==> src/rtl/pipelined_control_unit.sv <==
// pipelined_control_unit
//
// Control path for a 5-stage RV32I pipeline. It decodes the instruction sitting in
// ID, carries the resulting control bundle through the ID/EX, EX/MEM and MEM/WB
// registers, detects load-use hazards and inserts bubbles on a hazard or EX flush.
//
// Ports
//   clk, rst          rising-edge clock, asynchronous active-high reset
//   instr_i           ID-stage instruction (bits [31:0] decoded)
//   stall_i           freeze every stage register
//   flush_ex_i        squash the instruction about to enter EX
//   ImmSrc_d_o        immediate format for the ID extender
//                     (000 I, 001 S, 010 B, 011 J, 100 U)
//   hazard_stall_o    load-use stall request to PC / IF-ID
//   *_e_o             EX-stage control fields
//   *_m_o             MEM-stage control fields
//   *_w_o             WB-stage control fields
module pipelined_control_unit #(
    parameter int INSTR_WIDTH    = 32,
    parameter int ALUCTRL_WIDTH  = 4,
    parameter int REG_ADDR_WIDTH = 5
) (
    input  logic                      clk,
    input  logic                      rst,
    input  logic [INSTR_WIDTH-1:0]    instr_i,
    input  logic                      stall_i,
    input  logic                      flush_ex_i,
    output logic [2:0]                ImmSrc_d_o,
    output logic                      hazard_stall_o,
    output logic [ALUCTRL_WIDTH-1:0]  ALUControl_e_o,
    output logic                      ALUSrc_e_o,
    output logic                      Branch_e_o,
    output logic                      Jump_e_o,
    output logic                      PCSrcReg_e_o,
    output logic [2:0]                func3_e_o,
    output logic [REG_ADDR_WIDTH-1:0] rd_e_o,
    output logic                      illegal_e_o,
    output logic                      MemWrite_m_o,
    output logic                      ByteOp_m_o,
    output logic                      RegWrite_m_o,
    output logic [REG_ADDR_WIDTH-1:0] rd_m_o,
    output logic                      RegWrite_w_o,
    output logic [1:0]                ResultSrc_w_o,
    output logic [REG_ADDR_WIDTH-1:0] rd_w_o
);

    localparam logic [6:0] OP_R      = 7'b0110011;
    localparam logic [6:0] OP_I_ALU  = 7'b0010011;
    localparam logic [6:0] OP_LOAD   = 7'b0000011;
    localparam logic [6:0] OP_STORE  = 7'b0100011;
    localparam logic [6:0] OP_BRANCH = 7'b1100011;
    localparam logic [6:0] OP_JAL    = 7'b1101111;
    localparam logic [6:0] OP_JALR   = 7'b1100111;
    localparam logic [6:0] OP_LUI    = 7'b0110111;

    localparam logic [2:0] IMM_I = 3'b000;
    localparam logic [2:0] IMM_S = 3'b001;
    localparam logic [2:0] IMM_B = 3'b010;
    localparam logic [2:0] IMM_J = 3'b011;
    localparam logic [2:0] IMM_U = 3'b100;

    localparam logic [3:0] ALU_ADD   = 4'b0000;
    localparam logic [3:0] ALU_SUB   = 4'b0001;
    localparam logic [3:0] ALU_AND   = 4'b0010;
    localparam logic [3:0] ALU_OR    = 4'b0011;
    localparam logic [3:0] ALU_XOR   = 4'b0100;
    localparam logic [3:0] ALU_SLT   = 4'b0101;
    localparam logic [3:0] ALU_SLL   = 4'b0110;
    localparam logic [3:0] ALU_SRL   = 4'b0111;
    localparam logic [3:0] ALU_SRA   = 4'b1000;
    localparam logic [3:0] ALU_SLTU  = 4'b1001;
    localparam logic [3:0] ALU_PASSB = 4'b1010;

    localparam logic [1:0] RES_ALU = 2'b00;
    localparam logic [1:0] RES_MEM = 2'b01;
    localparam logic [1:0] RES_PC4 = 2'b10;

    // An all-zero value of any bundle is a bubble.
    typedef struct packed {
        logic [ALUCTRL_WIDTH-1:0]  alu_ctrl;
        logic                      alu_src;
        logic                      branch;
        logic                      jump;
        logic                      pc_src_reg;
        logic [2:0]                func3;
        logic [REG_ADDR_WIDTH-1:0] rd;
        logic                      illegal;
        logic                      mem_write;
        logic                      byte_op;
        logic                      reg_write;
        logic [1:0]                result_src;
    } ex_bundle_t;

    typedef struct packed {
        logic                      mem_write;
        logic                      byte_op;
        logic                      reg_write;
        logic [1:0]                result_src;
        logic [REG_ADDR_WIDTH-1:0] rd;
    } mem_bundle_t;

    typedef struct packed {
        logic                      reg_write;
        logic [1:0]                result_src;
        logic [REG_ADDR_WIDTH-1:0] rd;
    } wb_bundle_t;

    logic [6:0] opcode;
    logic [4:0] rd_field;
    logic [4:0] rs1_field;
    logic [4:0] rs2_field;
    logic [2:0] func3_field;
    logic       bit30;

    assign opcode      = instr_i[6:0];
    assign rd_field    = instr_i[11:7];
    assign func3_field = instr_i[14:12];
    assign rs1_field   = instr_i[19:15];
    assign rs2_field   = instr_i[24:20];
    assign bit30       = instr_i[30];

    // Immediate bits are consumed by the datapath extender, not here.
    logic unused_instr_bits;
    assign unused_instr_bits = ^instr_i;

    // SUB exists only for register-register ops; SRA/SRAI share bit 30 in both forms.
    function automatic logic [3:0] alu_from_func(input logic [2:0] f3, input logic b30,
                                                  input logic is_r);
        logic [3:0] op;
        case (f3)
            3'b000:  op = (is_r && b30) ? ALU_SUB : ALU_ADD;
            3'b001:  op = ALU_SLL;
            3'b010:  op = ALU_SLT;
            3'b011:  op = ALU_SLTU;
            3'b100:  op = ALU_XOR;
            3'b101:  op = b30 ? ALU_SRA : ALU_SRL;
            3'b110:  op = ALU_OR;
            default: op = ALU_AND;
        endcase
        return op;
    endfunction

    ex_bundle_t  dec;
    logic [2:0]  imm_src;
    logic        rs1_used;
    logic        rs2_used;
    logic [3:0]  alu_op;

    always_comb begin
        dec        = '0;
        imm_src    = IMM_I;
        rs1_used   = 1'b0;
        rs2_used   = 1'b0;
        alu_op     = ALU_ADD;
        dec.func3  = func3_field;
        case (opcode)
            OP_R: begin
                dec.reg_write = 1'b1;
                alu_op        = alu_from_func(func3_field, bit30, 1'b1);
                rs1_used      = 1'b1;
                rs2_used      = 1'b1;
            end
            OP_I_ALU: begin
                dec.reg_write = 1'b1;
                dec.alu_src   = 1'b1;
                alu_op        = alu_from_func(func3_field, bit30, 1'b0);
                rs1_used      = 1'b1;
            end
            OP_LOAD: begin
                dec.reg_write  = 1'b1;
                dec.alu_src    = 1'b1;
                dec.result_src = RES_MEM;
                dec.byte_op    = (func3_field == 3'b000);
                rs1_used       = 1'b1;
            end
            OP_STORE: begin
                imm_src       = IMM_S;
                dec.mem_write = 1'b1;
                dec.alu_src   = 1'b1;
                dec.byte_op   = (func3_field == 3'b000);
                rs1_used      = 1'b1;
                rs2_used      = 1'b1;
            end
            OP_BRANCH: begin
                imm_src    = IMM_B;
                dec.branch = 1'b1;
                alu_op     = ALU_SUB;
                rs1_used   = 1'b1;
                rs2_used   = 1'b1;
            end
            OP_JAL: begin
                imm_src        = IMM_J;
                dec.jump       = 1'b1;
                dec.reg_write  = 1'b1;
                dec.result_src = RES_PC4;
            end
            OP_JALR: begin
                dec.jump       = 1'b1;
                dec.pc_src_reg = 1'b1;
                dec.alu_src    = 1'b1;
                dec.reg_write  = 1'b1;
                dec.result_src = RES_PC4;
                rs1_used       = 1'b1;
            end
            OP_LUI: begin
                imm_src       = IMM_U;
                dec.alu_src   = 1'b1;
                dec.reg_write = 1'b1;
                alu_op        = ALU_PASSB;
            end
            default: begin
                dec.illegal = 1'b1;
                dec.func3   = 3'b000;
            end
        endcase
        dec.alu_ctrl = ALUCTRL_WIDTH'(alu_op);
        // x0 is never written; rd is only carried for instructions that write it,
        // so a load to x0 can never look like a hazard source.
        if (rd_field == 5'd0) begin
            dec.reg_write = 1'b0;
        end
        dec.rd = dec.reg_write ? REG_ADDR_WIDTH'(rd_field) : '0;
    end

    ex_bundle_t  ex_q,  ex_d;
    mem_bundle_t mem_q, mem_d;
    wb_bundle_t  wb_q,  wb_d;

    // A bubble has result_src 00, so result_src==01 already implies a valid load in EX.
    logic rs1_hit;
    logic rs2_hit;
    logic raw;

    assign rs1_hit = rs1_used && (REG_ADDR_WIDTH'(rs1_field) == ex_q.rd);
    assign rs2_hit = rs2_used && (REG_ADDR_WIDTH'(rs2_field) == ex_q.rd);
    assign raw     = (ex_q.result_src == RES_MEM) && (ex_q.rd != '0) && (rs1_hit || rs2_hit);

    always_comb begin
        ex_d  = ex_q;
        mem_d = mem_q;
        wb_d  = wb_q;
        if (!stall_i) begin
            ex_d  = (flush_ex_i || raw) ? '0 : dec;
            mem_d = '{mem_write:  ex_q.mem_write,
                      byte_op:    ex_q.byte_op,
                      reg_write:  ex_q.reg_write,
                      result_src: ex_q.result_src,
                      rd:         ex_q.rd};
            wb_d  = '{reg_write:  mem_q.reg_write,
                      result_src: mem_q.result_src,
                      rd:         mem_q.rd};
        end
    end

    always_ff @(posedge clk or posedge rst) begin
        if (rst) begin
            ex_q  <= '0;
            mem_q <= '0;
            wb_q  <= '0;
        end else begin
            ex_q  <= ex_d;
            mem_q <= mem_d;
            wb_q  <= wb_d;
        end
    end

    assign ImmSrc_d_o     = imm_src;
    // A flushed ID instruction is squashed anyway, so there is nothing to stall for.
    assign hazard_stall_o = raw && !flush_ex_i;

    assign ALUControl_e_o = ex_q.alu_ctrl;
    assign ALUSrc_e_o     = ex_q.alu_src;
    assign Branch_e_o     = ex_q.branch;
    assign Jump_e_o       = ex_q.jump;
    assign PCSrcReg_e_o   = ex_q.pc_src_reg;
    assign func3_e_o      = ex_q.func3;
    assign rd_e_o         = ex_q.rd;
    assign illegal_e_o    = ex_q.illegal;

    assign MemWrite_m_o   = mem_q.mem_write;
    assign ByteOp_m_o     = mem_q.byte_op;
    assign RegWrite_m_o   = mem_q.reg_write;
    assign rd_m_o         = mem_q.rd;

    assign RegWrite_w_o   = wb_q.reg_write;
    assign ResultSrc_w_o  = wb_q.result_src;
    assign rd_w_o         = wb_q.rd;

endmodule

==> config.mk <==
export PLATFORM = asap7
export DESIGN_NAME = pipelined_control_unit
export DESIGN_NICKNAME = d
export VERILOG_FILES = /design/src/rtl/pipelined_control_unit.sv
export SDC_FILE = /design/constraint.sdc
export NUM_CORES = 1
export LEC_CHECK = 0
export ABC_AREA = 1
export BUFFER_PORTS_ARGS = -buffer_cell BUFx2_ASAP7_75t_R
export CAP_MARGIN = 15
export CORE_MARGIN = 1
export CORE_UTILIZATION = 30
export CORNER = TC
export CTS_CLUSTER_SIZE = 14
export DETAILED_ROUTE_END_ITERATION = 7
export HOLD_SLACK_MARGIN = 12.0
export SYNTH_ARGS = -nofsm -noshare
export SYNTH_HDL_FRONTEND = slang
export SYNTH_SLANG_ARGS = --single-unit
==> constraint.sdc <==
# times in ps, capacitances in fF
create_clock -name clk -period 300 [get_ports clk]
set_input_delay 15 -clock clk [delete_from_list [all_inputs] [get_ports clk]]
set_output_delay 15 -clock clk [all_outputs]
set_load 0.5 [all_outputs]
Word level (Yosys, flattened, before mapping)
Index checks and enable logic that the tools add are counted.
{ "word_totals": {"ff_bits": 40, "input_bits": 36, "output_inout_bits": 37, "wordCells": 76} }
{ "classes": {"n_eq_ne": 17, "mux": 21, "reduce_logical": 18} }
{ "op_table": {"columns": ["operator", "n"], "rows": [
  ["one-hot mux 4 bit (7 select lines)", 2],
  ["2-to-1 mux 22 bit", 1],
  ["== test 7 x 6 -> 1 bit (second input constant)", 3],
  ["== test 7 bit (second input constant)", 3],
  ["one-hot mux 4 bit (4 select lines)", 1],
  ["2-to-1 mux 1 bit", 12],
  ["one-hot mux 3 bit (4 select lines)", 1],
  ["OR reduction 6 bit", 2],
  ["== test 5 bit", 2],
  ["== test 3 bit (second input constant)", 3],
  ["OR reduction 8 bit", 1],
  ["== test 7 x 2 -> 1 bit (second input constant)", 1],
  ["== test 7 x 5 -> 1 bit (second input constant)", 1],
  ["== test 3 x 2 -> 1 bit (second input constant)", 2],
  ["logical AND 1 bit", 5],
  ["logical NOT 5 bit", 1],
  ["2-to-1 mux 5 bit", 1],
  ["nonzero test 5 bit", 1],
  ["OR reduction 5 bit", 1],
  ["2-to-1 mux 4 bit", 1],
  ["one-hot mux 2 bit (2 select lines)", 1],
  ["OR reduction 2 bit", 2],
  ["== test 3 x 1 -> 1 bit (second input constant)", 1],
  ["logical NOT 3 bit", 1],
  ["other kinds (5)", 6]
]} }

Logic depth before layout (Yosys ltp)
Gate-level depths: netlist (run 1).
{ "depth": {"word_depth": 8, "depth_mapped": 10, "ltp_nobuf": 10} }

Worst setup path before layout (run 1)
Ideal clock, no wire load.
{ "synth_timing": {"kind": "reg2reg", "start": "register ex_q, in the netlist rd_e_o[3]", "end": "register ex_q, in the netlist ALUControl_e_o[0]", "setup_ps": 24.6, "arrival_time_ps": 229.5, "t_required_ps": 275.4, "path_slack_ps": 45.8, "stages_incl_launch_ff": 9, "n_path_buf": 1, "period_less_slack_ps": 254.2, "cell_sequence": "DFFASRHQNx1 -> XNOR2x2 -> NOR2x1 -> NAND3x1 -> AOI21x1 -> OAI21x1 -> NAND2x2 -> BUFx12f -> OAI21x1"} }
{ "synth_via": {"elab_chain_cells": 6, "word_cells_on_any_way": 10, "cone_classes": "eq/ne (2); mux (1); reduce/logical (7)"} }
{ "synth_lines": {"columns": ["element", "line_no", "source"], "rows": [
  ["start: declaration", "225", "ex_bundle_t ex_q, ex_d;"],
  ["start signal: assignment", "257", "ex_q <= '0;"],
  ["start signal: assignment", "261", "ex_q <= ex_d;"],
  ["== test 5 bit (on tied branches)", "234, 235", null],
  ["logical AND 1 bit (on tied branches)", "234, 235", null],
  ["logical OR 1 bit", "236", "assign raw = (ex_q.result_src == RES_MEM) && (ex_q.rd != '0) && (rs1_hit || rs2_hit);"],
  ["logical AND 1 bit *", "236", null],
  ["logical OR 1 bit *", "243", "ex_d = (flush_ex_i || raw) ? '0 : dec;"],
  ["2-to-1 mux 22 bit *", "243", null]
]} }
Every way passes the cells marked *; elsewhere a longest branch is shown, timed or not.
A chain may end at the register's enable or synchronous reset.

Worst setup path after layout (run 1)
{ "layout_timing": {"start": "register ex_q, in the netlist rd_e_o[2]", "end": "output hazard_stall_o"} }
{ "layout_via": {"elab_chain_cells": 5, "word_cells_on_any_way": 9, "cone_classes": "eq/ne (2); reduce/logical (7)"} }
{ "layout_lines": {"columns": ["element", "line_no", "source"], "rows": [
  ["== test 5 bit (on tied branches)", "234, 235", null],
  ["logical AND 1 bit (on tied branches)", "234, 235", null],
  ["logical OR 1 bit", "236", null],
  ["logical AND 1 bit *", "236", null],
  ["logical AND 1 bit *", "269", "assign hazard_stall_o = raw && !flush_ex_i;"],
  ["end: declaration", "29", "output logic hazard_stall_o,"]
]} }
Marked as above.

==> impl_results.md, run 1 <==
* Fmax achieved at 3.423 GHz
* Dpl ws at approximately 18 ps
* Tot GR Track Use at 0.05327
* HP Class: input port to async pin
* XOR/XNOR Fraction of Synth Area at 0.04730
* Yosys cell types at 30
* CP most frequent cell: NOR2x1
* Placed Instance Area at around 44 um2
* Core area at 119.6 um2
* Root Buffer: BUFx4
* Worst EP required at ~290 ps
* Final std cells w/o fill at roughly 480
* Vias in the first global route at 2,539
* DIE AREA at 172.9 um2
* Multi-input gate area at ~18 um2
* Fin crit share at 0.9737
* MaxCap Viol Count at 0
* H-Tree Level Count at 2
* Starting density of the core at 0.3120
* Clock period minus worst slack at approximately 300 ps
* Clock Path Buffers at 2
* PwrDens at between 5000 and 6000 nW/um2
* Synthesized flop and latch total at 39
* Sink Count at 39
* Fillers at ~600
* Synthesized cell area at between 30 and 40 um2
* Sequential area share after synthesis at 0.3964
* DRT Wirelength at approximately 740 um
* Final hold violations at 0
* Final Cell Area at roughly 47 um2
* Synthesis-to-layout area growth at 25.68%
* Die Ht at 13.15 um
* Crit end category: output pin
* CTS tree: done
* Worst Setup Path Type: register to output pin
* R2R Setup Slk at between 15 and 20 ps
* Peak fanout along the critical path at 5
* Final #Nets at approximately 440
* RSZ-0062 raised after global routing: true
* Global route total overflow at 0
* CP Cell Sequence: XNOR2x2, NOR2x1, NAND3x1, AOI21x1, OAI21x1, NOR2x1, BUFx3
* First-pass GRT wire length at between 1 and 1.5 mm
* Detailed Route Iter0 Violations at 62
* I/O pin count at 73
* Share of cells above drive strength 1 at 0.3458
* Critical R2R Capture: ex_q[4]
* Storage element area at approximately 15 um2
* Clock latency on the worst-skew pair at between 50 and 60 ps
* Tot Pwr at ~0.00025 W
* Synth warn at 1
* P_leak at between 30 and 40 nW
* Slowest cell delay on critical path at between 80 and 90 ps
* Peak VDD IR at just over 3 mV
* CP startpoint kind: register
* Final setup vio count at 0
* Vias per cell at approximately 5.5
* Max_slew headroom at 0.6239
* Final WS setup at 7.878 ps
* Outcome: finished, final reports clean
* Number of max-slew violations in the final report at 0
* Post-DRT Antenna Nets at 0
* RR Startpoint: rd_e_o[2]
* Cells after Synth at 289
* Adder-Cell Fraction of Synth Area at 0
* Clk_skew at roughly 3.4 ps
* Worst-margin pin slew at roughly 120 ps
* Gp weighted congestion at 0.5243
* Slowest-stage cell, CP: DFFASRHQNx1
* # rows at 40
* Drt first pass iters at 4
* Compound-Gate Fraction of Synth Area at 0.1693
* Post-layout util at 0.3921
* Dpl cells at between 400 and 500
* Worst Reg-to-Reg Cells at 7
* Detailed-route via count at approximately 2,600
* Die X at around 13 um
* Mean Syn Cell Area at roughly 0.13 um2
* Most common cell after layout, fill and taps aside: BUFx2
* Critical Path AT at 277 ps
* Largest family of logic cells by synthesized area: simple AND/OR/NAND/NOR gates
* Clk slew on worst S/H paths at approximately 23 ps
* TritonCTS buffer count at 5
* Post-DP HPWL at ~590 um
* DRC Markers at 0
* Commonest non-fill, non-tap cells in the layout: BUFx2 (86), INVx1 (47), DFFASRHQNx1 (39), TIEHIx1 (39)
* Simple-gate share of the synthesized area at 0.2647
* Port Buffers at 66
* WL/cell at around 1.5 um
* Largest net degree at the start of global routing at 40
* Diode count at 0
[stage by stage]
stage | TNS [ps] | hold slack, ps
CTS | 0 | 14.24
detailed placement | 0 | 43.89
global route | -3.639 | 14.96
floorplan | 0 | 23.41
finish | 0 | 14.10
global placement | 0 | 43.88
[flip-flops by register name, summed over array words and instances (netlist names)]
register,cells
RegWrite_m_o,1
func3_e_o,3
rd_m_o,5
ByteOp_m_o,1
PCSrcReg_e_o,1
Jump_e_o,1
Branch_e_o,1
illegal_e_o,1
mem_q,2
ALUControl_e_o,4
ex_q,4
rd_e_o,5
RegWrite_w_o,1
ResultSrc_w_o,2
MemWrite_m_o,1
ALUSrc_e_o,1
rd_w_o,5
[metal layers]
layer / routed length [um] / GRT usage / share of wire / vias up
M1: - / - / - / 1056
M2: 313 / 0.1307 / 0.42 / 1409
M3: 335 / 0.09793 / 0.45 / 139
M4: 69 / 0.02011 / 0.094 / 30
M5: 19 / 0.01258 / 0.026 / 0
M6: 0 / 0 / 0 / 0
M7: 0 / 0 / 0 / -
[Yosys cell counts, drive strengths merged]
cell	n	area [um2]
AND2	3	0.3208
AND3	2	0.1750
AND4	2	0.2041
AO21	25	2.202
AOI21	4	0.4666
AOI211	1	0.1750
BUF	26	2.274
DFFASRHQN	39	14.78
INV	50	2.245
NAND2	40	3.732
NAND3	3	0.4811
NOR2	42	4.024
OA21	4	0.4082
OA211	1	0.1166
OAI21	24	2.799
OAI22	1	0.1458
OR2	4	0.3499
OR3	4	0.3499
OR4	1	0.1166
OR5	1	0.1166
TIEHI	1	0.04374
XNOR2	9	1.443
XOR2	2	0.3208
[area by class of cell]
cell class,count,area share
tap,80,0.04977
inverter,50,0.04790
timing repair buffer,94,0.1487
multi-input combinational,173,0.3829
tie,39,0.03639
sequential,39,0.3154
clock buffer,7,0.01897
[critical path: cells and delay by family, from the launching register on]
family | cells | cell delay, ps
flops | 1 | 81
simple gates | 3 | 46
xor+xnor | 1 | 38
compound gates | 2 | 36
buf+inv | 1 | 19
[cell families (layout without fill, tap and decap cells)]
kind of cell	after synthesis	in the layout
AO/OA/AOI/OAI	60	60
AND/OR/NAND/NOR	102	102
other	1	39
buffers and inverters	76	151
flip-flops	39	39
XOR/XNOR	11	11
[report_power, final]
group	leakage, nW	switching [W]	total [W]	internal (W)
sequential	5.52	0.00000116	0.0000887	0.0000875
combinational	29.3	0.0000333	0.0000553	0.0000219
clock	1.14	0.0000492	0.000104	0.0000552
[worst max-delay path by stage]
stage | to | from | depth (start not counted) | slack, ps
final | hazard_stall_o | rd_e_o[2] | 7 | 8
after CTS | hazard_stall_o | rd_e_o[2] | 7 | 3
after global placement | Branch_e_o | rd_e_o[2] | 7 | 19
after floorplan | ALUControl_e_o[0] | rd_e_o[3] | 8 | 46
after global routing | hazard_stall_o | rd_e_o[2] | 7 | -4
after detailed placement | ALUControl_e_o[2] | rd_e_o[2] | 7 | 18
[what timing repair did]
action	4_1_cts	5_1_grt
resized for setup	0	1
setup endpoints to repair	0	1
hold buffers	21	0
setup buffers	0	1
hold endpoints to repair	50	0
Power figures use the tool's default switching activity.
==> run 2: changes to the inputs <==
--- a/config.mk
+++ b/config.mk
@@ -14,6 +14,7 @@
 export CTS_CLUSTER_SIZE = 14
 export DETAILED_ROUTE_END_ITERATION = 7
 export HOLD_SLACK_MARGIN = 12.0
+export PLACE_DENSITY = 0.48
 export SYNTH_ARGS = -nofsm -noshare
 export SYNTH_HDL_FRONTEND = slang
 export SYNTH_SLANG_ARGS = --single-unit
==> impl_results.md, run 2 (synthesis results as in run 1) <==
* Outcome: finished, final reports clean
* Final WS setup at 6.294 ps (-1.584 ps)
* Port Buffers at 66 (unchanged)
* Final Cell Area at 47.33 um2 (+0.96%)
* Post-DP HPWL at 559.7 um (-4.5%)
* Largest net degree at the start of global routing at 40 (unchanged)
* Worst Setup Path Type: register to register
* CTS tree: done
* Critical Path Source: rd_e_o[4]
* Dpl ws at 16.94 ps (-1.395 ps)
* RSZ-0062 raised after global routing: true
* MaxCap Viol Count at 0 (unchanged)
* PwrDens at 5205 nW/um2 (-1.8%)
* Peak fanout along the critical path at 21 (+16)
* Detailed Route Iter0 Violations at 15 (-76%)
* Placed Instance Area at 44.32 um2 (about the same)
* TritonCTS buffer count at 5 (unchanged)
* P_leak at 36.91 nW (+2.7%)
* H-Tree Level Count at 2 (unchanged)
* Crit end category: register
* Synthesis-to-layout area growth at 26.89%
* Final setup vio count at 0 (unchanged)
* Clk slew on worst S/H paths at 26 ps (+3 ps)
* Die X at 13.15 um (unchanged)
* Root Buffer: BUFx4
* Tot GR Track Use at 0.05215 (-0.001121)
* First-pass GRT wire length at 1.183 mm (-3.0%)
* Fmax achieved at 3.405 GHz (-0.54%)
* Fin crit share at 0.9790 (+0.005281)
* Slowest cell delay on critical path at 81 ps (about the same)
* HP Class: input port to async pin
* Critical Path AT at 343 ps (+66 ps)
* Bufs and invs on worst path at 1 (unchanged)
* R2R Setup Slk at 6 ps (-14 ps)
* Detailed-route via count at 2,578 (-2.1%)
* Sink Count at 39 (unchanged)
* Final hold violations at 0 (unchanged)
* DIE AREA at 172.9 um2 (unchanged)
* Max_slew headroom at 0.6103 (-0.01358)
* Most common cell after layout, fill and taps aside: BUFx2
* Worst EP required at 349 ps (+64 ps)
* Core area at 119.6 um2 (unchanged)
* Sum of negative setup slack at 0 ps (unchanged)
* Gp weighted congestion at 0.5046 (-3.8%)
* Worst-margin pin slew at 124.7 ps (+4.345 ps)
* Clock Path Buffers at 2 (unchanged)
* I/O pin count at 73 (unchanged)
* Diode count at 0 (unchanged)
* Commonest non-fill, non-tap cells in the layout: BUFx2 (87), INVx1 (47), DFFASRHQNx1 (39), TIEHIx1 (39)
* Slowest-stage cell, CP: DFFASRHQNx1
* RR Startpoint: rd_e_o[4]
* Starting density of the core at 0.3120 (unchanged)
* Clock period minus worst slack at 293.7 ps (+1.584 ps)
* Share of cells above drive strength 1 at 0.3538 (+0.008037)
* Post-DRT Antenna Nets at 0 (unchanged)
* Vias per cell at 5.294 (-3.1%)
* Die Ht at 13.15 um (unchanged)
* Tot Pwr at 0.0002463 W (-0.84%)
* Vias in the first global route at 2,559 (+0.79%)
* DRC Markers at 0 (unchanged)
* Global route total overflow at 0 (unchanged)
* # rows at 40 (unchanged)
* Peak VDD IR at 3.708 mV (+19%)
* Worst Reg-to-Reg Cells at 7 (unchanged)
* CP Depth at 7 (unchanged)
* Critical R2R Capture: ALUControl_e_o[0]
* CP Cell Sequence: XNOR2x2, NOR2x1, AND4x1, OAI21x1, BUFx6f, NAND2x2, OAI21x1
* CP startpoint kind: register
* CP most frequent cell: OAI21x1
* Delay-heaviest family, CP: simple AND/OR/NAND/NOR gates
* Clock latency on the worst-skew pair at 56 ps (about the same)
* DRT Wirelength at 719 um (-2.4%)
* Final #Nets at 442 (+0.91%)
* Drt first pass iters at 2 (-2)
* WL/cell at 1.476 um (-3.4%)
* Setup crit end: ALUControl_e_o[0]
* Number of max-slew violations in the final report at 0 (unchanged)
* Clk_skew at 2.848 ps (-0.5086 ps)
run 2: cell types whose count changed in the layout (fill, tap and decap cells not counted), sizes merged:
cell,before,now
BUF,101,104
INV,50,52
run 2: worst min-delay path by stage:
stage / slack (ps) / endpoint / cells after the start
2_1_floorplan: 23 / func3_e_o[1] / 2
3_3_place_gp: 44 / rd_e_o[2] / 3
3_5_place_dp: 44 / rd_e_o[2] / 3
4_1_cts: 13 / rd_e_o[2] / 5
5_1_grt: 13 / rd_e_o[2] / 5
6_report: 10 / RegWrite_w_o / 4
run 2: routing by layer:
layer | up-vias | routed length, um | global-route usage
M1 | 1065 | - | -
M2 | 1377 | 309 | 0.1152
M3 | 93 | 328 | 0.1005
M4 | 43 | 41 | 0.01650
M5 | 0 | 40 | 0.02353
M6 | 0 | 0 | 0
M7 | - | 0 | 0
run 2: area by class of cell:
class / instances / area, um2
inverter: 50 / 2.245
multi-input combinational: 173 / 17.95
timing repair buffer: 98 / 7.421
clock inverter: 2 / 0.1750
tap: 80 / 2.333
sequential: 39 / 14.78
fill: 677 / 72.23
tie: 39 / 1.706
clock buffer: 6 / 0.7144
run 2: metrics by stage:
stage / hold slack, ps / util / instances
finish: 10.06 / 0.3959 / 487
global route: 12.75 / 0.3959 / 487
CTS: 12.66 / 0.3923 / 483
detailed placement: 43.68 / 0.3707 / 452
global placement: 43.71 / 0.3707 / 452
floorplan: 23.41 / - / 327
run 2: where the power goes:
part / internal (W) / switching, W / leakage (nW)
registers: 0.0000875 / 0.00000116 / 5.52
logic: 0.0000224 / 0.0000332 / 30.3
clock network: 0.0000473 / 0.0000548 / 1.11
run 2: worst register-to-register path, stage delays in order (launching register included):
cell and delay, ps:
DFFASRHQNx1 81, XNOR2x2 46, NOR2x1 11, AND4x1 32
OAI21x1 16, BUFx6f 22, NAND2x2 53, OAI21x1 25
run 2: what timing repair did:
action / in CTS / in global routing
cloned: 0 / 0
setup buffers: 1 / 4
endpoints found under the setup margin: 1 / 1
hold buffers: 22 / 0
pin swaps: 0 / 7
resized for setup: 0 / 1
hold endpoints to repair: 55 / 0
==> run 3: changes to the inputs <==
--- a/config.mk
+++ b/config.mk
@@ -8,13 +8,16 @@
 export ABC_AREA = 1
 export BUFFER_PORTS_ARGS = -buffer_cell BUFx2_ASAP7_75t_R
 export CAP_MARGIN = 15
+export CORE_ASPECT_RATIO = 0.7
 export CORE_MARGIN = 1
 export CORE_UTILIZATION = 30
 export CORNER = TC
 export CTS_CLUSTER_SIZE = 14
 export DETAILED_ROUTE_END_ITERATION = 7
+export GPL_TIMING_DRIVEN = 0
 export HOLD_SLACK_MARGIN = 12.0
 export PLACE_DENSITY = 0.48
+export SLEW_MARGIN = 20
 export SYNTH_ARGS = -nofsm -noshare
 export SYNTH_HDL_FRONTEND = slang
 export SYNTH_SLANG_ARGS = --single-unit
==> impl_results.md, run 3 (synthesis results as in run 1) <==
* Outcome: finished, final reports clean
* Worst-margin pin slew at 106.7 ps (-18.01 ps)
* CTS tree: done
* Peak fanout along the critical path at 4 (-81%)
* Sum of negative setup slack at 0 ps (unchanged)
* H-Tree Level Count at 2 (unchanged)
* TritonCTS buffer count at 5 (unchanged)
* Drt first pass iters at 2 (unchanged)
* DRC Markers at 0 (unchanged)
* Clock Path Buffers at 2 (unchanged)
* Root Buffer: BUFx4
* PwrDens at 5142 nW/um2 (-1.2%)
* Post-layout util at 0.4018 (+0.005987)
* Clk_skew at 2.760 ps (-0.08782 ps)
* Vias in the first global route at 2,686 (+5.0%)
* Worst Reg-to-Reg Cells at 9 (+2)
* DIE AREA at 173.6 um2 (+0.41%)
* Dpl cells at 462 (+2.2%)
* Crit end category: output pin
* Share of cells above drive strength 1 at 0.3907 (+0.03689)
* Critical Path AT at 276 ps (-67 ps)
* Final Cell Area at 49.00 um2 (+3.5%)
* Bufs and invs on worst path at 1 (unchanged)
* Clk slew on worst S/H paths at 23 ps (-3 ps)
* Die X at 15.33 um (+17%)
* Worst EP required at 285 ps (-64 ps)
* Critical R2R Capture: func3_e_o[1]
* P_leak at 40.09 nW (+8.6%)
* Setup crit end: hazard_stall_o
* Fillers at 677 (unchanged)
* Most common cell after layout, fill and taps aside: BUFx2
* Detailed-route via count at 2,832 (+9.9%)
* Gp weighted congestion at 0.5308 (+5.2%)
* CP most frequent cell: NOR2x1
* RSZ-0062 raised after global routing: true
* Tot GR Track Use at 0.06416 (+0.01201)
* Slowest-stage cell, CP: DFFASRHQNx1
* Starting density of the core at 0.3058 (-0.006116)
* Sink Count at 39 (unchanged)
* Fin crit share at 0.9691 (-0.009968)
* Worst hold margin at 12.23 ps (+2.164 ps)
* Post-DP HPWL at 674.9 um (+21%)
* # rows at 34 (-15%)
* Commonest non-fill, non-tap cells in the layout: BUFx2 (113), INVx1 (46), DFFASRHQNx1 (39), TIEHIx1 (39)
* Diode count at 0 (unchanged)
* CP startpoint kind: register
* Global route total overflow at 0 (unchanged)
* CP Cell Sequence: XNOR2x2, NOR2x1, NAND3x1, AOI21x1, OAI21x1, NOR2x1, BUFx3
* Max_slew headroom at 0.6666 (+0.05628)
* Vias per cell at 5.687 (+7.4%)
* Detailed Route Iter0 Violations at 51 (+36)
* Slowest cell delay on critical path at 81 ps (about the same)
* First-pass GRT wire length at 1.365 mm (+15%)
* Die Ht at 11.33 um (-14%)
* Peak VDD IR at 1.628 mV (-56%)
* RR Startpoint: rd_e_o[0]
* CP Depth at 7 (unchanged)
* Core area at 121.9 um2 (+2.0%)
* Final hold violations at 0 (unchanged)
* Synthesis-to-layout area growth at 31.39%
* Final #Nets at 465 (+5.2%)
* Clock latency on the worst-skew pair at 56 ps (about the same)
* MaxCap Viol Count at 0 (unchanged)
* Clock period minus worst slack at 290.7 ps (-2.990 ps)
* Port Buffers at 66 (unchanged)
* Fmax achieved at 3.440 GHz (+1.0%)
* Largest net degree at the start of global routing at 24 (-40%)
* Final std cells w/o fill at 498 (+2.3%)
* R2R Setup Slk at 13 ps (+7 ps)
* Placed Instance Area at 46.00 um2 (+3.8%)
* Critical Path Source: rd_e_o[0]
* Worst Setup Path Type: register to output pin
* HP Class: input port to async pin
* Final setup vio count at 0 (unchanged)
* Number of max-slew violations in the final report at 0 (unchanged)
* Post-DRT Antenna Nets at 0 (unchanged)
* I/O pin count at 73 (unchanged)
* WL/cell at 1.737 um (+18%)
* DRT Wirelength at 865 um (+20%)
* Delay-heaviest family, CP: flip-flops
run 3: final cells by class:
cell class | instances | area [um2] | area share
plain buffers | 26 | 2.274 | 0.04641
clock buffers | 8 | 0.8602 | 0.01755
inverters | 50 | 2.260 | 0.04612
multi-input cells | 173 | 17.95 | 0.3663
flip-flops and latches | 39 | 14.78 | 0.3017
well taps | 68 | 1.983 | 0.04046
tie cells | 39 | 1.706 | 0.03481
repair buffers | 95 | 7.188 | 0.1467
run 3: power breakdown:
group	leakage [nW]	switching, W	internal [W]	total, W
sequential	5.52	0.00000112	0.0000875	0.0000886
clock	1.04	0.0000516	0.0000506	0.000102
combinational	33.5	0.0000356	0.0000255	0.0000611
total	40.1	0.0000883	0.000164	0.000252
run 3: layer usage:
| metal | routed length [um] | share of wire | vias to the layer above | GRT usage |
|---|---|---|---|---|
| M7 | 0 | 0 | - | 0 |
| M1 | - | - | 1111 | - |
| M2 | 424 | 0.49 | 1546 | 0.1718 |
| M3 | 334 | 0.39 | 140 | 0.1033 |
| M4 | 74 | 0.086 | 35 | 0.02475 |
| M5 | 31 | 0.036 | 0 | 0.01728 |
| M6 | 0 | 0 | 0 | 0 |
run 3: worst register-to-register path, stage by stage (launching register included):
cell	delay (ps)
DFFASRHQNx1	81
XNOR2x2	38
NOR2x1	13
NAND3x1	21
AOI21x1	16
OAI21x1	20
BUFx3	23
NAND2x2	15
BUFx12f	25
OAI21x1	18
run 3: worst min-delay path by stage:
stage	from	to	slack, ps	cells past startpoint
global placement	instr_i[8]	rd_e_o[1]	45	3
global route	rst	RegWrite_w_o	14	4
CTS	rst	ByteOp_m_o	12	4
finish	rst	RegWrite_w_o	12	4
floorplan	instr_i[13]	func3_e_o[1]	23	2
detailed placement	rst	RegWrite_w_o	44	2
run 3: per-stage QoR:
step | setup WS, ps | power [W]
3_3_place_gp | 16.80 | 0.0001471
5_1_grt | -2.493 | 0.0002623
4_1_cts | 5.739 | 0.0002553
2_1_floorplan | 45.81 | 0.0001295
3_5_place_dp | 14.84 | 0.0001481
6_report | 9.285 | 0.0002520
run 3: what timing repair did:
action,in CTS,in global routing
hold endpoints to repair,33,0
gates resized for setup,0,1
pin swaps,1,0
setup buffers,6,0
endpoints found under the setup margin,1,1
hold buffers,22,0
